--- config.mk ---
export PLATFORM = ihp-sg13g2
export DESIGN_NAME = cu_param_flat
export DESIGN_NICKNAME = d
export VERILOG_FILES = /design/src/rtl/cu_param_if.sv /design/src/rtl/cu_param.sv /design/src/flat_wrapper.sv
export SDC_FILE = /design/constraint.sdc
export NUM_CORES = 1
export LEC_CHECK = 0
export BUFFER_PORTS_ARGS = -buffer_cell sg13g2_buf_2
export CORE_ASPECT_RATIO = 0.7
export CORE_MARGIN = 24
export CORE_UTILIZATION = 55
export DETAILED_ROUTE_END_ITERATION = 10
export GPL_ROUTABILITY_DRIVEN = 0
export PLACE_DENSITY_LB_ADDON = 0.3
export SETUP_SLACK_MARGIN = 0.15
export SYNTH_ARGS = -nofsm -noshare
export SYNTH_HDL_FRONTEND = slang
export SYNTH_SLANG_ARGS = --single-unit
--- constraint.sdc ---
create_clock -name clk -period 2.05 [get_ports clk]
set_clock_uncertainty 0.15 [all_clocks]
set_input_delay 0.1025 -clock clk [delete_from_list [all_inputs] [get_ports clk]]
set_output_delay 0.1025 -clock clk [all_outputs]
set_load 0.01 [all_outputs]
--- src/rtl/cu_param_if.sv ---
`default_nettype none
// ============================================================================
// Module      : cu_param_if
// Description : Instruction-memory request/acknowledge port of cu_param.
//               The control unit is the master; the memory is the slave.
// Revision    : 1.0 - initial release
// ============================================================================
interface cu_param_if #(
   parameter int PC_W = 8,
   parameter int IW   = 14
);
   logic            imem_req;
   logic [PC_W-1:0] imem_addr;
   logic            imem_ack;
   logic [IW-1:0]   imem_data;

   modport master (output imem_req, output imem_addr, input imem_ack, input imem_data);
   modport slave  (input imem_req, input imem_addr, output imem_ack, output imem_data);
endinterface
`default_nettype wire

--- src/rtl/cu_param.sv ---
`default_nettype none
// ============================================================================
// Module      : cu_param
// Description : Parametrised multi-cycle control unit for the accumulator
//               processor. Fetches over a req/ack port with wait states,
//               supports run/pause, halt and illegal-opcode reporting.
// Revision    : 1.0 - initial release
// ============================================================================
module cu_param #(
   parameter int  DATA_W = 8,
   parameter int  PC_W   = 8,
   parameter int  NREG   = 4,
   localparam int RSEL_W = $clog2(NREG),
   localparam int IW     = 4 + RSEL_W + DATA_W
) (
   input  wire logic              clk,
   input  wire logic              rst_n,
   input  wire logic              run,
   cu_param_if.master             imem,
   input  wire logic [RSEL_W-1:0] dbg_sel,
   output logic                   halted,
   output logic                   illegal,
   output logic                   zflag,
   output logic                   cflag,
   output logic [DATA_W-1:0]      debug,
   output logic [DATA_W-1:0]      debug1,
   output logic [DATA_W-1:0]      debug2
);

   localparam logic [3:0] c_OP_NOP  = 4'h0;
   localparam logic [3:0] c_OP_LDI  = 4'h1;
   localparam logic [3:0] c_OP_MOV  = 4'h2;
   localparam logic [3:0] c_OP_LDR  = 4'h3;
   localparam logic [3:0] c_OP_ADD  = 4'h4;
   localparam logic [3:0] c_OP_SUB  = 4'h5;
   localparam logic [3:0] c_OP_AND  = 4'h6;
   localparam logic [3:0] c_OP_OR   = 4'h7;
   localparam logic [3:0] c_OP_XOR  = 4'h8;
   localparam logic [3:0] c_OP_ADDI = 4'h9;
   localparam logic [3:0] c_OP_JMP  = 4'hA;
   localparam logic [3:0] c_OP_JZ   = 4'hB;
   localparam logic [3:0] c_OP_JC   = 4'hC;
   localparam logic [3:0] c_OP_HLT  = 4'hD;
   localparam logic [3:0] c_OP_IL0  = 4'hE;
   localparam logic [3:0] c_OP_IL1  = 4'hF;

   typedef enum logic [2:0] {
      S_IDLE   = 3'd0,
      S_FETCH  = 3'd1,
      S_DECODE = 3'd2,
      S_EXEC   = 3'd3,
      S_HALT   = 3'd4
   } state_t;

   state_t              r_state;
   logic [IW-1:0]       r_ir;
   logic [PC_W-1:0]     r_pc;
   logic [DATA_W-1:0]   r_acc;
   logic [DATA_W-1:0]   r_regs [NREG];
   logic                r_z;
   logic                r_c;
   logic                r_halted;
   logic                r_illegal;

   logic [3:0]          w_op;
   logic [RSEL_W-1:0]   w_rs;
   logic [DATA_W-1:0]   w_imm;
   logic [DATA_W-1:0]   w_rval;
   logic [DATA_W-1:0]   w_opnd;
   logic [DATA_W:0]     w_add;
   logic [DATA_W:0]     w_sub;
   logic [PC_W-1:0]     w_jtgt;

   logic [DATA_W-1:0]   w_res;
   logic                w_wr_acc;
   logic                w_wr_reg;
   logic                w_upd_z;
   logic                w_upd_c;
   logic                w_cout;
   logic                w_jump;
   logic                w_hlt;
   logic                w_ill;

   // Instruction fields; op occupies the MSBs, imm the LSBs
   assign w_op   = r_ir[IW-1 -: 4];
   assign w_rs   = r_ir[DATA_W +: RSEL_W];
   assign w_imm  = r_ir[DATA_W-1:0];
   assign w_rval = r_regs[w_rs];

   // One adder serves ADD and ADDI; the extra MSB is the carry / borrow
   assign w_opnd = (w_op == c_OP_ADDI) ? w_imm : w_rval;
   assign w_add  = {1'b0, r_acc} + {1'b0, w_opnd};
   assign w_sub  = {1'b0, r_acc} - {1'b0, w_rval};

   // Jump target: low PC_W bits of imm, zero-extended when PC is wider
   generate
      if (PC_W <= DATA_W) begin : g_jtgt_trunc
         assign w_jtgt = w_imm[PC_W-1:0];
      end else begin : g_jtgt_zext
         assign w_jtgt = {{(PC_W-DATA_W){1'b0}}, w_imm};
      end
   endgenerate

   // PC onto debug1, zero-extended or truncated to DATA_W
   generate
      if (PC_W >= DATA_W) begin : g_dbg1_trunc
         assign debug1 = r_pc[DATA_W-1:0];
      end else begin : g_dbg1_zext
         assign debug1 = {{(DATA_W-PC_W){1'b0}}, r_pc};
      end
   endgenerate

   // Execute-stage decode: result value and which state elements it updates
   always_comb begin
      w_res    = r_acc;
      w_wr_acc = 1'b0;
      w_wr_reg = 1'b0;
      w_upd_z  = 1'b0;
      w_upd_c  = 1'b0;
      w_cout   = r_c;
      w_jump   = 1'b0;
      w_hlt    = 1'b0;
      w_ill    = 1'b0;
      case (w_op)
         c_OP_NOP  : ;
         c_OP_LDI  : begin w_res = w_imm;                 w_wr_acc = 1'b1; w_upd_z = 1'b1; end
         c_OP_MOV  : w_wr_reg = 1'b1;
         c_OP_LDR  : begin w_res = w_rval;                w_wr_acc = 1'b1; w_upd_z = 1'b1; end
         c_OP_ADD,
         c_OP_ADDI : begin
            w_res    = w_add[DATA_W-1:0];
            w_cout   = w_add[DATA_W];
            w_wr_acc = 1'b1;
            w_upd_z  = 1'b1;
            w_upd_c  = 1'b1;
         end
         c_OP_SUB  : begin
            w_res    = w_sub[DATA_W-1:0];
            w_cout   = w_sub[DATA_W];
            w_wr_acc = 1'b1;
            w_upd_z  = 1'b1;
            w_upd_c  = 1'b1;
         end
         c_OP_AND  : begin w_res = r_acc & w_rval;        w_wr_acc = 1'b1; w_upd_z = 1'b1; end
         c_OP_OR   : begin w_res = r_acc | w_rval;        w_wr_acc = 1'b1; w_upd_z = 1'b1; end
         c_OP_XOR  : begin w_res = r_acc ^ w_rval;        w_wr_acc = 1'b1; w_upd_z = 1'b1; end
         c_OP_JMP  : w_jump = 1'b1;
         c_OP_JZ   : w_jump = r_z;
         c_OP_JC   : w_jump = r_c;
         c_OP_HLT  : w_hlt  = 1'b1;
         c_OP_IL0,
         c_OP_IL1  : w_ill  = 1'b1;
         default   : ;
      endcase
   end

   // Control FSM plus all architectural state; reset abandons any fetch in flight
   always_ff @(posedge clk) begin
      if (!rst_n) begin
         r_state   <= S_IDLE;
         r_ir      <= '0;
         r_pc      <= '0;
         r_acc     <= '0;
         r_z       <= 1'b0;
         r_c       <= 1'b0;
         r_halted  <= 1'b0;
         r_illegal <= 1'b0;
         for (int i = 0; i < NREG; i++) begin
            r_regs[i] <= '0;
         end
      end else begin
         case (r_state)
            S_IDLE: begin
               if (run) r_state <= S_FETCH;
            end
            S_FETCH: begin
               if (imem.imem_ack) begin
                  r_ir    <= imem.imem_data;
                  r_pc    <= r_pc + PC_W'(1);
                  r_state <= S_DECODE;
               end
            end
            S_DECODE: begin
               r_state <= S_EXEC;
            end
            S_EXEC: begin
               if (w_wr_acc) r_acc          <= w_res;
               if (w_upd_z)  r_z            <= (w_res == '0);
               if (w_upd_c)  r_c            <= w_cout;
               if (w_wr_reg) r_regs[w_rs]   <= r_acc;
               if (w_jump)   r_pc           <= w_jtgt;
               if (w_ill)    r_illegal      <= 1'b1;
               if (w_hlt) begin
                  r_halted <= 1'b1;
                  r_state  <= S_HALT;
               end else if (run) begin
                  r_state  <= S_FETCH;
               end else begin
                  r_state  <= S_IDLE;
               end
            end
            S_HALT: begin
               r_state <= S_HALT;
            end
            default: begin
               r_state <= S_IDLE;
            end
         endcase
      end
   end

   // Fetch request follows the state directly so the address is held until ack
   assign imem.imem_req  = (r_state == S_FETCH);
   assign imem.imem_addr = r_pc;

   assign halted  = r_halted;
   assign illegal = r_illegal;
   assign zflag   = r_z;
   assign cflag   = r_c;
   assign debug   = r_acc;
   assign debug2  = r_regs[dbg_sel];

endmodule
`default_nettype wire
--- src/flat_wrapper.sv ---
// flat-port wrapper written by rule: the top's interface ports become plain ports
module cu_param_flat 
#(
   parameter int  DATA_W = 8,
   parameter int  PC_W   = 8,
   parameter int  NREG   = 4,
   localparam int RSEL_W = $clog2(NREG),
   localparam int IW     = 4 + RSEL_W + DATA_W
)
  (clk, rst_n, run, dbg_sel, halted, illegal, zflag, cflag, debug, debug1, debug2, imem_imem_req, imem_imem_addr, imem_imem_ack, imem_imem_data);
  cu_param_if #(.PC_W(PC_W)) imem_i ();
  input  wire logic clk;
  input  wire logic rst_n;
  input  wire logic run;
  input  wire logic [RSEL_W-1:0] dbg_sel;
  output logic halted;
  output logic illegal;
  output logic zflag;
  output logic cflag;
  output logic [DATA_W-1:0] debug;
  output logic [DATA_W-1:0] debug1;
  output logic [DATA_W-1:0] debug2;
  output wire logic [$bits(imem_i.imem_req)-1:0] imem_imem_req;
  output wire logic [$bits(imem_i.imem_addr)-1:0] imem_imem_addr;
  input wire logic [$bits(imem_i.imem_ack)-1:0] imem_imem_ack;
  input wire logic [$bits(imem_i.imem_data)-1:0] imem_imem_data;
  assign imem_imem_req = imem_i.imem_req;
  assign imem_imem_addr = imem_i.imem_addr;
  assign imem_i.imem_ack = imem_imem_ack;
  assign imem_i.imem_data = imem_imem_data;
  cu_param #(.DATA_W(DATA_W), .PC_W(PC_W), .NREG(NREG)) u_core (.clk(clk), .rst_n(rst_n), .run(run), .imem(imem_i), .dbg_sel(dbg_sel), .halted(halted), .illegal(illegal), .zflag(zflag), .cflag(cflag), .debug(debug), .debug1(debug1), .debug2(debug2));
endmodule
==> results.md, run 1 <==
- Mapped Area: 9800 um2
- Ant diodes: 0
- Drt drc: 0
- Largest net degree at the start of global routing: 17
- LEAKAGE: 337 nW
- Slowest-stage cell, CP: mux4_1
- Endpoint class of the critical path: flip-flop
- Gate Count Post-Synth: 699
- CTS root buf: buf_8
- Arr. time, crit path: 2390 ps
- Remaining Overflow, GRT: 0
- PnR worst setup slack: -316 ps
- Routed WL: 26.0 mm
- CP peak stage delay: 280 ps
- Core area: 16,900 um2
- Global-route usage over all layers: 10.4%
- Routed Antenna Nets: 0
- Slew at the pin closest to its max-slew limit: 430 ps
- Sink Count: 71
- Fin nets: 998
- Yosys cell types: 35
- PortBufs: 56
- Top Ports: 57
- Post-route clock period utilization: 115%
- Tapcells: 0
- Max transition margin: 82.8%
- Routed vias/inst: 6.42
- Metal4 routed WL: 2.19 mm
- Via Count: 6,319
- Largest area contributor in the netlist: dfrbpq_1
- Drt wl/cell: 26.4 um
- Die width: 208 um
- Reg2Reg Depth: 12
- Peak supply drop: 0.0114 V
- H-tree Lvls: 4
- Initial Util: 58.1%
- Commonest non-fill, non-tap cell in the layout: buf_1
- Max frequency: 0.423 GHz
- Pre-antenna DRT Iters: 5
- Crit path max fanout: 5
- Share of the synthesized area in the top cell type: 35.5%
- CP cell instances: mux4_1 > buf_1 > o21ai_1 > a21o_1 > nand4_1 > nand4_1 > buf_2 > a21oi_2 > a221oi_1 > nand4_1 > nor4_2 > a21o_1
- Final setup viols: 6
- First-pass GRT wire length: 40.1 mm
- Final worst path period need: 2370 ps
- Vias in the first global route: 5,968
- FF+latch count, synth: 71
- Worst EP required: 2080 ps
- CP bufs+invs: 2
- RSZ-0062 raised after global routing: true
- WHS Path Cells: 2
- Fill count: 727
- DR WL Metal3: 11.6 mm
- Top post-synthesis cells by area: dfrbpq_1, o21ai_1, nand2_1, mux4_1, a21oi_1
- Crit path launch type: flip-flop
- Fraction of the yosys area taken by sequential cells: 35.5%
- Initial DRC count: 384
- Max-Cap Viols: 0
- Dpl ws: -255 ps
- Crit path depth: 12
- Final hold vios: 0
- Share of layout cells above drive strength 1: 13.3%
- CTS Buffer Depth: 2
- Synthesis-to-finish area growth: 31.7%
- Crit-path leading delay family: simple AND/OR/NAND/NOR gates
- # rows: 28
- Outcome: finished with violations
- Wl on Metal2: 12.1 mm
- Cell Pwr Density: 302 nW/um2
- Initial antenna violation count: 0
- TritonCTS Buffers: 17
- Critical path class: flip-flop to flip-flop
- Worst Hold Class: flip-flop to flip-flop
- Syn. warnings: 1
- Worst-skew pair later-pin latency: 300 ps
- Max-fanout violation count: 1
- Placed wire-length estimate: 20.3 mm
- Most frequent cells in the layout: buf_1, nand2_1, buf_2, o21ai_1, tiehi
- Crit-path most repeated cell: nand4_1
- Die ar.: 33,100 um2
- Failing checks: fanout limit, setup timing
- CTS clk-pin slew, worst paths: 30 ps
- CTS tree: built
- Finished Core Util: 76.5%
- Slew Limit Fails: 0
- Avg Cell Area, Syn: 14.0 um2
- Die Span Y: 160 um
- Total power draw: 3.90 mW
==> sequential cells by signal, summed over array words and instances, names as in the netlist, named ones only <==
signal,count
u_core.r_state,3
u_core.halted,1
u_core.illegal,1
u_core.zflag,1
u_core.debug,8
u_core.cflag,1
u_core.r_regs,32
u_core.debug1,8
u_core.r_ir,14
==> tightest hold or removal path: stages (launching register included) <==
cell      delay [ps]
dfrbpq_1         180
a21oi_1           50
nor2_1            30
==> synthesized netlist by cell type (all sizes together) <==
cell,instances
a221oi,15
a21oi,61
tiehi,1
nor3,18
o21ai,71
a21o,23
and3,4
and2,17
nand2,88
nand2b,48
xnor2,17
or4,1
nand4,19
mux2,8
inv,23
nor2,37
nand3,39
nand3b,1
nor2b,8
buf,74
nor4,7
dfrbpq,71
or3,2
and4,6
a22oi,22
or2,2
mux4,16
==> final timing paths <==
| kind | end | slack, ps | start |
|---|---|---|---|
| max | u_core.zflag | -320 | flip-flop |
| min reg2reg | u_core.illegal | 140 | u_core.illegal |
| max reg2reg | u_core.zflag | -320 | flip-flop |
| min | u_core.illegal | 140 | u_core.illegal |
==> routing by layer <==
layer,global-route usage [%],up-vias,share of wire [%]
Metal5,0.0424,-,0.58
Metal4,0.510,25,8.4
Metal3,17.2,397,44
Metal2,24.6,2863,47
Metal1,-,3034,-
==> cell type report <==
class	instances	area (um2)	share of cell area, %
Clock inverter	9	49.0	0.380
Inverter	23	125	0.971
Timing Repair Buffer	264	2320	18.0
Sequential cell	71	3480	27.0
Clock buffer	17	749	5.81
Tie cell	71	515	4.00
Multi-Input combinational cell	530	5660	43.9
==> repair_timing <==
item                                    in CTS  in global routing
endpoints found under the setup margin      41                 41
hold buffers                                17                  0
setup buffers                               16                 12
hold endpoints to repair                    19                  0
pin swaps                                   18                 17
resized for setup                           13                 19
==> metrics by stage <==
stage | TNS [ps] | instance area, um2 | cells | hold slack [ps]
2_1_floorplan | 0 | 10300 | 769 | 58.3
3_3_place_gp | -278 | 11500 | 914 | 124
3_5_place_dp | -1460 | 11500 | 914 | 127
4_1_cts | -834 | 12700 | 973 | 140
5_1_grt | -1950 | 12900 | 985 | 169
6_report | -1300 | 12900 | 985 | 140
==> cell families after synthesis <==
family,share of synthesized area [%]
multiplexers,7.71
buffers and inverters,7.85
AO/OA/AOI/OAI,19.9
other,0.0741
XOR/XNOR,2.52
AND/OR/NAND/NOR,26.5
flip-flops,35.5
==> where the power goes <==
part / internal, mW / switching [mW]
logic: 0.129 / 0.150
clock network: 1.18 / 0.517
registers: 1.90 / 0.0153
total: 3.21 / 0.683
Power figures use the tool's default switching activity.
==> run 2: changes to the inputs <==
--- a/config.mk
+++ b/config.mk
@@ -6,11 +6,12 @@
 export NUM_CORES = 1
 export LEC_CHECK = 0
 export BUFFER_PORTS_ARGS = -buffer_cell sg13g2_buf_2
-export CORE_ASPECT_RATIO = 0.7
+export CORE_ASPECT_RATIO = 1.2
 export CORE_MARGIN = 24
 export CORE_UTILIZATION = 55
 export DETAILED_ROUTE_END_ITERATION = 10
 export GPL_ROUTABILITY_DRIVEN = 0
+export MAX_ROUTING_LAYER = Metal4
 export PLACE_DENSITY_LB_ADDON = 0.3
 export SETUP_SLACK_MARGIN = 0.15
 export SYNTH_ARGS = -nofsm -noshare
==> run 2 against run 1 <==
  * The flow still finishes with violations (fanout limit, setup timing)
  * Die area decreased by 0.46%
  * Worst hold slack improved by 4.0 ps
  * Non-clock buffer count increased by 11
  * Clock power about the same
  * First-iteration DRC count increased by 42%
  * Sequential cell count unchanged
  * Critical endpoint unchanged
  * Largest cell class unchanged
==> results.md, run 2 (same netlist as run 1, synthesis figures left out) <==
- Fin nets: 1,009 (was 998)
- TritonCTS Buffers: 17 (unchanged)
- Slowest-stage cell, CP: mux4_1 (unchanged)
- Failing checks: fanout limit, setup timing (unchanged)
- Outcome: finished with violations (unchanged)
- Most frequent cells in the layout: buf_1, nand2_1, buf_2, o21ai_1, tiehi (unchanged)
- Worst EP required: 2080 ps (about the same)
- # rows: 38 (was 28)
- Die width: 170 um (was 208 um)
- Initial antenna violation count: 0 (unchanged)
- Largest register FFs: 32 (unchanged)
- Routed vias/inst: 6.30 (was 6.42)
- CTS tree: built (unchanged)
- Die ar.: 33,000 um2 (was 33,100 um2)
- Max-fanout violation count: 1 (unchanged)
- PortBufs: 56 (unchanged)
- First-pass GRT wire length: 39.2 mm (was 40.1 mm)
- Reg2Reg Depth: 12 (unchanged)
- CP cell instances: mux4_1 > buf_2 > buf_1 > buf_1 > nor2_1 > o21ai_1 > and4_1 > nand4_1 > nor4_2 > nand4_1 > nor4_2 > a21o_1 (was mux4_1 > buf_1 > o21ai_1 > a21o_1 > nand4_1 > nand4_1 > buf_2 > a21oi_2 > a221oi_1 > nand4_1 > nor4_2 > a21o_1)
- CTS Buffer Depth: 2 (unchanged)
- Drt drc: 0 (unchanged)
- CTS root buf: buf_8 (unchanged)
- Cell Pwr Density: 301 nW/um2 (was 302 nW/um2)
- Max transition margin: 81.0% (was 82.8%)
- WHS Path Cells: 2 (unchanged)
- Endpoint class of the critical path: flip-flop (unchanged)
- CP peak stage delay: 310 ps (was 280 ps)
- PnR worst setup slack: -218 ps (was -316 ps)
- Crit-path leading delay family: simple AND/OR/NAND/NOR gates (unchanged)
- Worst-skew pair later-pin latency: 300 ps (about the same)
- Hold Worst Slack: 144 ps (was 140 ps)
- Routed WL: 24.7 mm (was 26.0 mm)
- Initial DRC count: 546 (was 384)
- Via Count: 6,273 (was 6,319)
- Final worst path period need: 2270 ps (was 2370 ps)
- Crit path depth: 12 (unchanged)
- Metal4 routed WL: 2.64 mm (was 2.19 mm)
- CTS clk-pin slew, worst paths: 30 ps (about the same)
- Max frequency: 0.441 GHz (was 0.423 GHz)
- Global-route usage over all layers: 14.4% (was 10.4%)
- Top reg by flops: u_core.r_regs (unchanged)
- Synthesis-to-finish area growth: 32.0% (was 31.7%)
- Final setup viols: 5 (was 6)
- Wl on Metal2: 12.6 mm (was 12.1 mm)
- Share of layout cells above drive strength 1: 11.9% (was 13.3%)
- Arr. time, crit path: 2300 ps (was 2390 ps)
- Slew Limit Fails: 0 (unchanged)
- Ant diodes: 0 (unchanged)
- Worst Hold Class: flip-flop to flip-flop (unchanged)
- Tapcells: 0 (unchanged)
- Crit path max fanout: 7 (was 5)
- Routed Antenna Nets: 0 (unchanged)
- Largest net degree at the start of global routing: 17 (unchanged)
- LEAKAGE: 367 nW (was 337 nW)
- RSZ-0062 raised after global routing: true (unchanged)
- Final hold vios: 0 (unchanged)
- Max-Cap Viols: 0 (unchanged)
- Pre-antenna DRT Iters: 5 (unchanged)
- Core area: 17,400 um2 (was 16,900 um2)
- DR WL Metal3: 9.49 mm (was 11.6 mm)
- Remaining Overflow, GRT: 0 (unchanged)
- Critical path class: flip-flop to flip-flop (unchanged)
- Drt wl/cell: 24.8 um (was 26.4 um)
- Largest registers: u_core.r_regs (32), u_core.r_ir (14) (unchanged)
- Finished Core Util: 74.1% (was 76.5%)
- H-tree Lvls: 4 (unchanged)
- Placed cell areas: 11,600 um2 (was 11,500 um2)
- Vias in the first global route: 6,010 (was 5,968)
- CP bufs+invs: 3 (was 2)
- Peak supply drop: 0.00623 V (was 0.0114 V)
- Slew at the pin closest to its max-slew limit: 477 ps (was 430 ps)
- Die Span Y: 194 um (was 160 um)
- Top Ports: 57 (unchanged)
- Post-route clock period utilization: 111% (was 115%)
- Commonest non-fill, non-tap cell in the layout: buf_1 (unchanged)
- Initial Util: 56.2% (was 58.1%)
- Sink Count: 71 (unchanged)
- Crit path launch type: flip-flop (unchanged)
- Design Area, Final: 12,900 um2 (about the same)
- Placed wire-length estimate: 19.3 mm (was 20.3 mm)
-- run 2: cell types whose count changed in the layout (fill, tap and decap cells not counted), sizes merged --
cell / change
buf: +10
dlygate4sd3: +1
-- run 2: layout make-up --
cell class	instances	area [um2]
fill	797	4520
inverter	23	125
timing repair buffer	275	2370
clock inverter	9	49.0
clock buffer	17	749
sequential	71	3480
tie	71	515
multi-input combinational	530	5640
-- run 2: power by group --
group | switching (mW) | internal (mW) | total [mW]
Combinational | 0.144 | 0.130 | 0.274
Clock | 0.514 | 1.18 | 1.69
Sequential | 0.0153 | 1.90 | 1.92
-- run 2: final timing paths --
kind,from,end,slack [ps]
setup / recovery,flip-flop,u_core.zflag,-220
hold / removal,u_core.illegal,u_core.illegal,140
setup reg to reg,flip-flop,u_core.zflag,-220
hold reg to reg,u_core.illegal,u_core.illegal,140
-- run 2: metrics by stage --
stage | total power, mW | setup TNS, ps | cells | setup slack, ps
after floorplan | 2.09 | 0 | 769 | 18.0
after CTS | 3.90 | -376 | 990 | -116
after detailed placement | 2.18 | -487 | 935 | -164
final | 3.89 | -794 | 996 | -218
after global routing | 3.99 | -1350 | 996 | -292
after global placement | 2.17 | -415 | 935 | -129
-- run 2: repair_timing --
| action | 4_1_cts | 5_1_grt |
|---|---|---|
| pin swaps | 23 | 15 |
| hold endpoints to repair | 20 | 0 |
| cloned | 0 | 0 |
| endpoints found under the setup margin | 7 | 21 |
| hold buffers | 18 | 0 |
| setup buffers | 11 | 6 |
| gates resized for setup | 11 | 9 |
-- run 2: worst reg2reg max path, stage by stage (launching register included) --
cell	delay, ps
dfrbpq_2	210
mux4_1	310
buf_2	130
buf_1	70
buf_1	80
nor2_1	60
o21ai_1	130
and4_1	190
nand4_1	180
nor4_2	210
nand4_1	190
nor4_2	120
a21o_1	130
-- run 2: layer usage --
layer   GRT usage, %  part of all wire (%)
Metal2          27.6                    51
Metal3          14.0                    38
Metal4          1.60                    11
Metal5             -                     0
==> run 3: changes to the inputs <==
--- a/config.mk
+++ b/config.mk
@@ -13,6 +13,7 @@
 export GPL_ROUTABILITY_DRIVEN = 0
 export MAX_ROUTING_LAYER = Metal4
 export PLACE_DENSITY_LB_ADDON = 0.3
+export RECOVER_POWER = 50
 export SETUP_SLACK_MARGIN = 0.15
 export SYNTH_ARGS = -nofsm -noshare
 export SYNTH_HDL_FRONTEND = slang
==> run 3 against run 2 <==
  * The run still ends with fanout limit, setup timing unresolved
  * First-iteration DRC count up 8.6%
  * Non-clock buffer count unchanged
  * Wire length up 0.23%
  * Largest cell class unchanged
  * Largest power group unchanged
==> results.md, run 3 (same netlist as run 1, synthesis figures left out) <==
- Via Count: 6,289 (was 6,273)
- Max-fanout violation count: 1 (unchanged)
- Final setup viols: 5 (unchanged)
- H-tree Lvls: 4 (unchanged)
- Largest net degree at the start of global routing: 17 (unchanged)
- Share of layout cells above drive strength 1: 7.83% (was 11.9%)
- Routed vias/inst: 6.31 (was 6.30)
- Worst EP required: 2080 ps (about the same)
- Slew at the pin closest to its max-slew limit: 479 ps (was 477 ps)
- CP bufs+invs: 3 (unchanged)
- Commonest non-fill, non-tap cell in the layout: buf_1 (unchanged)
- Core area: 17,400 um2 (unchanged)
- Global-route usage over all layers: 14.4% (unchanged)
- Outcome: finished with violations (unchanged)
- Initial DRC count: 593 (was 546)
- Wl on Metal2: 12.4 mm (was 12.6 mm)
- Top reg by flops: u_core.r_regs (unchanged)
- PnR worst setup slack: -204 ps (was -218 ps)
- Cell Pwr Density: 302 nW/um2 (was 301 nW/um2)
- Largest register FFs: 32 (unchanged)
- Critical path class: flip-flop to flip-flop (unchanged)
- CP cell instances: mux4_1 > buf_2 > buf_1 > buf_1 > nor2_1 > o21ai_1 > and4_1 > nand4_1 > nor4_2 > nand4_1 > nor4_2 > a21o_1 (unchanged)
- First-pass GRT wire length: 39.2 mm (unchanged)
- Pre-antenna DRT Iters: 5 (unchanged)
- Crit path max fanout: 7 (unchanged)
- CP peak stage delay: 310 ps (about the same)
- CTS tree: built (unchanged)
- Top Ports: 57 (unchanged)
- Max transition margin: 80.9% (was 81.0%)
- Slew Limit Fails: 0 (unchanged)
- DR WL Metal3: 9.52 mm (was 9.49 mm)
- Arr. time, crit path: 2280 ps (was 2300 ps)
- Routed Antenna Nets: 0 (unchanged)
- Setup TNS: -774 ps (was -794 ps)
- Max-Cap Viols: 0 (unchanged)
- LEAKAGE: 364 nW (was 367 nW)
- Vias in the first global route: 6,010 (unchanged)
- Crit path launch type: flip-flop (unchanged)
- Area taken by multi-input logic gates: 5640 um2 (unchanged)
- Largest registers: u_core.r_regs (32), u_core.r_ir (14) (unchanged)
- PortBufs: 56 (unchanged)
- Failing checks: fanout limit, setup timing (unchanged)
- Drt wl/cell: 24.9 um (was 24.8 um)
- RSZ-0062 raised after global routing: true (unchanged)
- Fin nets: 1,009 (unchanged)
- Die width: 170 um (unchanged)
- Synthesis-to-finish area growth: 31.2% (was 32.0%)
- Slowest-stage cell, CP: mux4_1 (unchanged)
- Final hold vios: 0 (unchanged)
- Worst Hold Class: flip-flop to flip-flop (unchanged)
- CTS root buf: buf_8 (unchanged)
- Sink Count: 71 (unchanged)
- Die ar.: 33,000 um2 (unchanged)
- Die Span Y: 194 um (unchanged)
- Metal4 routed WL: 2.84 mm (was 2.64 mm)
- Initial antenna violation count: 0 (unchanged)
- CTS Buffer Depth: 2 (unchanged)
- Reg area: 3480 um2 (unchanged)
- Most frequent cells in the layout: buf_1, nand2_1, o21ai_1, tiehi, dfrbpq_1 (was buf_1, nand2_1, buf_2, o21ai_1, tiehi)
- Fill count: 824 (was 797)
- Peak supply drop: 0.00947 V (was 0.00623 V)
- TritonCTS Buffers: 17 (unchanged)
- Remaining Overflow, GRT: 0 (unchanged)
- Initial Util: 56.2% (unchanged)
- Post-route clock period utilization: 110% (was 111%)
- Ant diodes: 0 (unchanged)
- Tapcells: 0 (unchanged)
- Dpl ws: -164 ps (unchanged)
- Placed wire-length estimate: 19.3 mm (unchanged)
- Worst-skew pair later-pin latency: 300 ps (about the same)
- CTS clk-pin slew, worst paths: 30 ps (about the same)
- Routed WL: 24.8 mm (was 24.7 mm)
- # rows: 38 (unchanged)
- Drt drc: 0 (unchanged)
- Final worst path period need: 2250 ps (was 2270 ps)
- Endpoint class of the critical path: flip-flop (unchanged)
- Crit-path leading delay family: simple AND/OR/NAND/NOR gates (unchanged)
- Max frequency: 0.444 GHz (was 0.441 GHz)
-- run 3: through the flow --
step | cell area (um2) | power, mW | utilization, % | instances | hold WS, ps
finish | 12900 | 3.89 | 73.7 | 996 | 145
global route | 12900 | 3.99 | 73.7 | 996 | 177
CTS | 12800 | 3.90 | 73.6 | 990 | 150
detailed placement | 11600 | 2.18 | 66.4 | 935 | 130
global placement | 11600 | 2.17 | 66.4 | 935 | 123
floorplan | 10300 | 2.09 | - | 769 | 58.3
-- run 3: per-layer routing --
metal / GRT usage (%) / up-vias / part of all wire (%)
Metal5: - / - / 0
Metal4: 1.60 / 0 / 11
Metal3: 14.0 / 435 / 38
Metal2: 27.6 / 2799 / 50
Metal1: - / 3055 / -
-- run 3: path summary, 6_finish.rpt --
kind / start / endpoint / slack (ps) / depth (start not counted)
hold / removal: u_core.illegal / u_core.illegal / 140 / 2
setup / recovery: flip-flop / u_core.zflag / -200 / 12
hold reg to reg: u_core.illegal / u_core.illegal / 140 / 2
setup reg to reg: flip-flop / u_core.zflag / -200 / 12
-- run 3: where the power goes --
group	switching [mW]	total, mW	internal (mW)
clock	0.515	1.70	1.18
combinational	0.144	0.271	0.127
sequential	0.0151	1.92	1.90
total	0.674	3.89	3.21
-- run 3: worst min-delay path: stages (launching register included) --
cell	delay, ps
dfrbpq_1	180
a21oi_1	50
nor2_1	30
-- run 3: final cells by class --
| cell class | count | share of cell area [%] |
|---|---|---|
| Clock buffer | 17 | 5.83 |
| Timing Repair Buffer | 275 | 17.8 |
| Clock inverter | 9 | 0.381 |
| Tie cell | 71 | 4.01 |
| Multi-Input combinational cell | 530 | 43.9 |
| Sequential cell | 71 | 27.1 |
| Inverter | 23 | 0.974 |
-- run 3: timing repair --
| action | 4_1_cts | 5_1_grt |
|---|---|---|
| gates resized for setup | 11 | 9 |
| hold buffers | 18 | 0 |
| setup buffers | 11 | 6 |
| hold endpoints to repair | 20 | 0 |
| pin swaps | 23 | 15 |
| endpoints found under the setup margin | 7 | 21 |
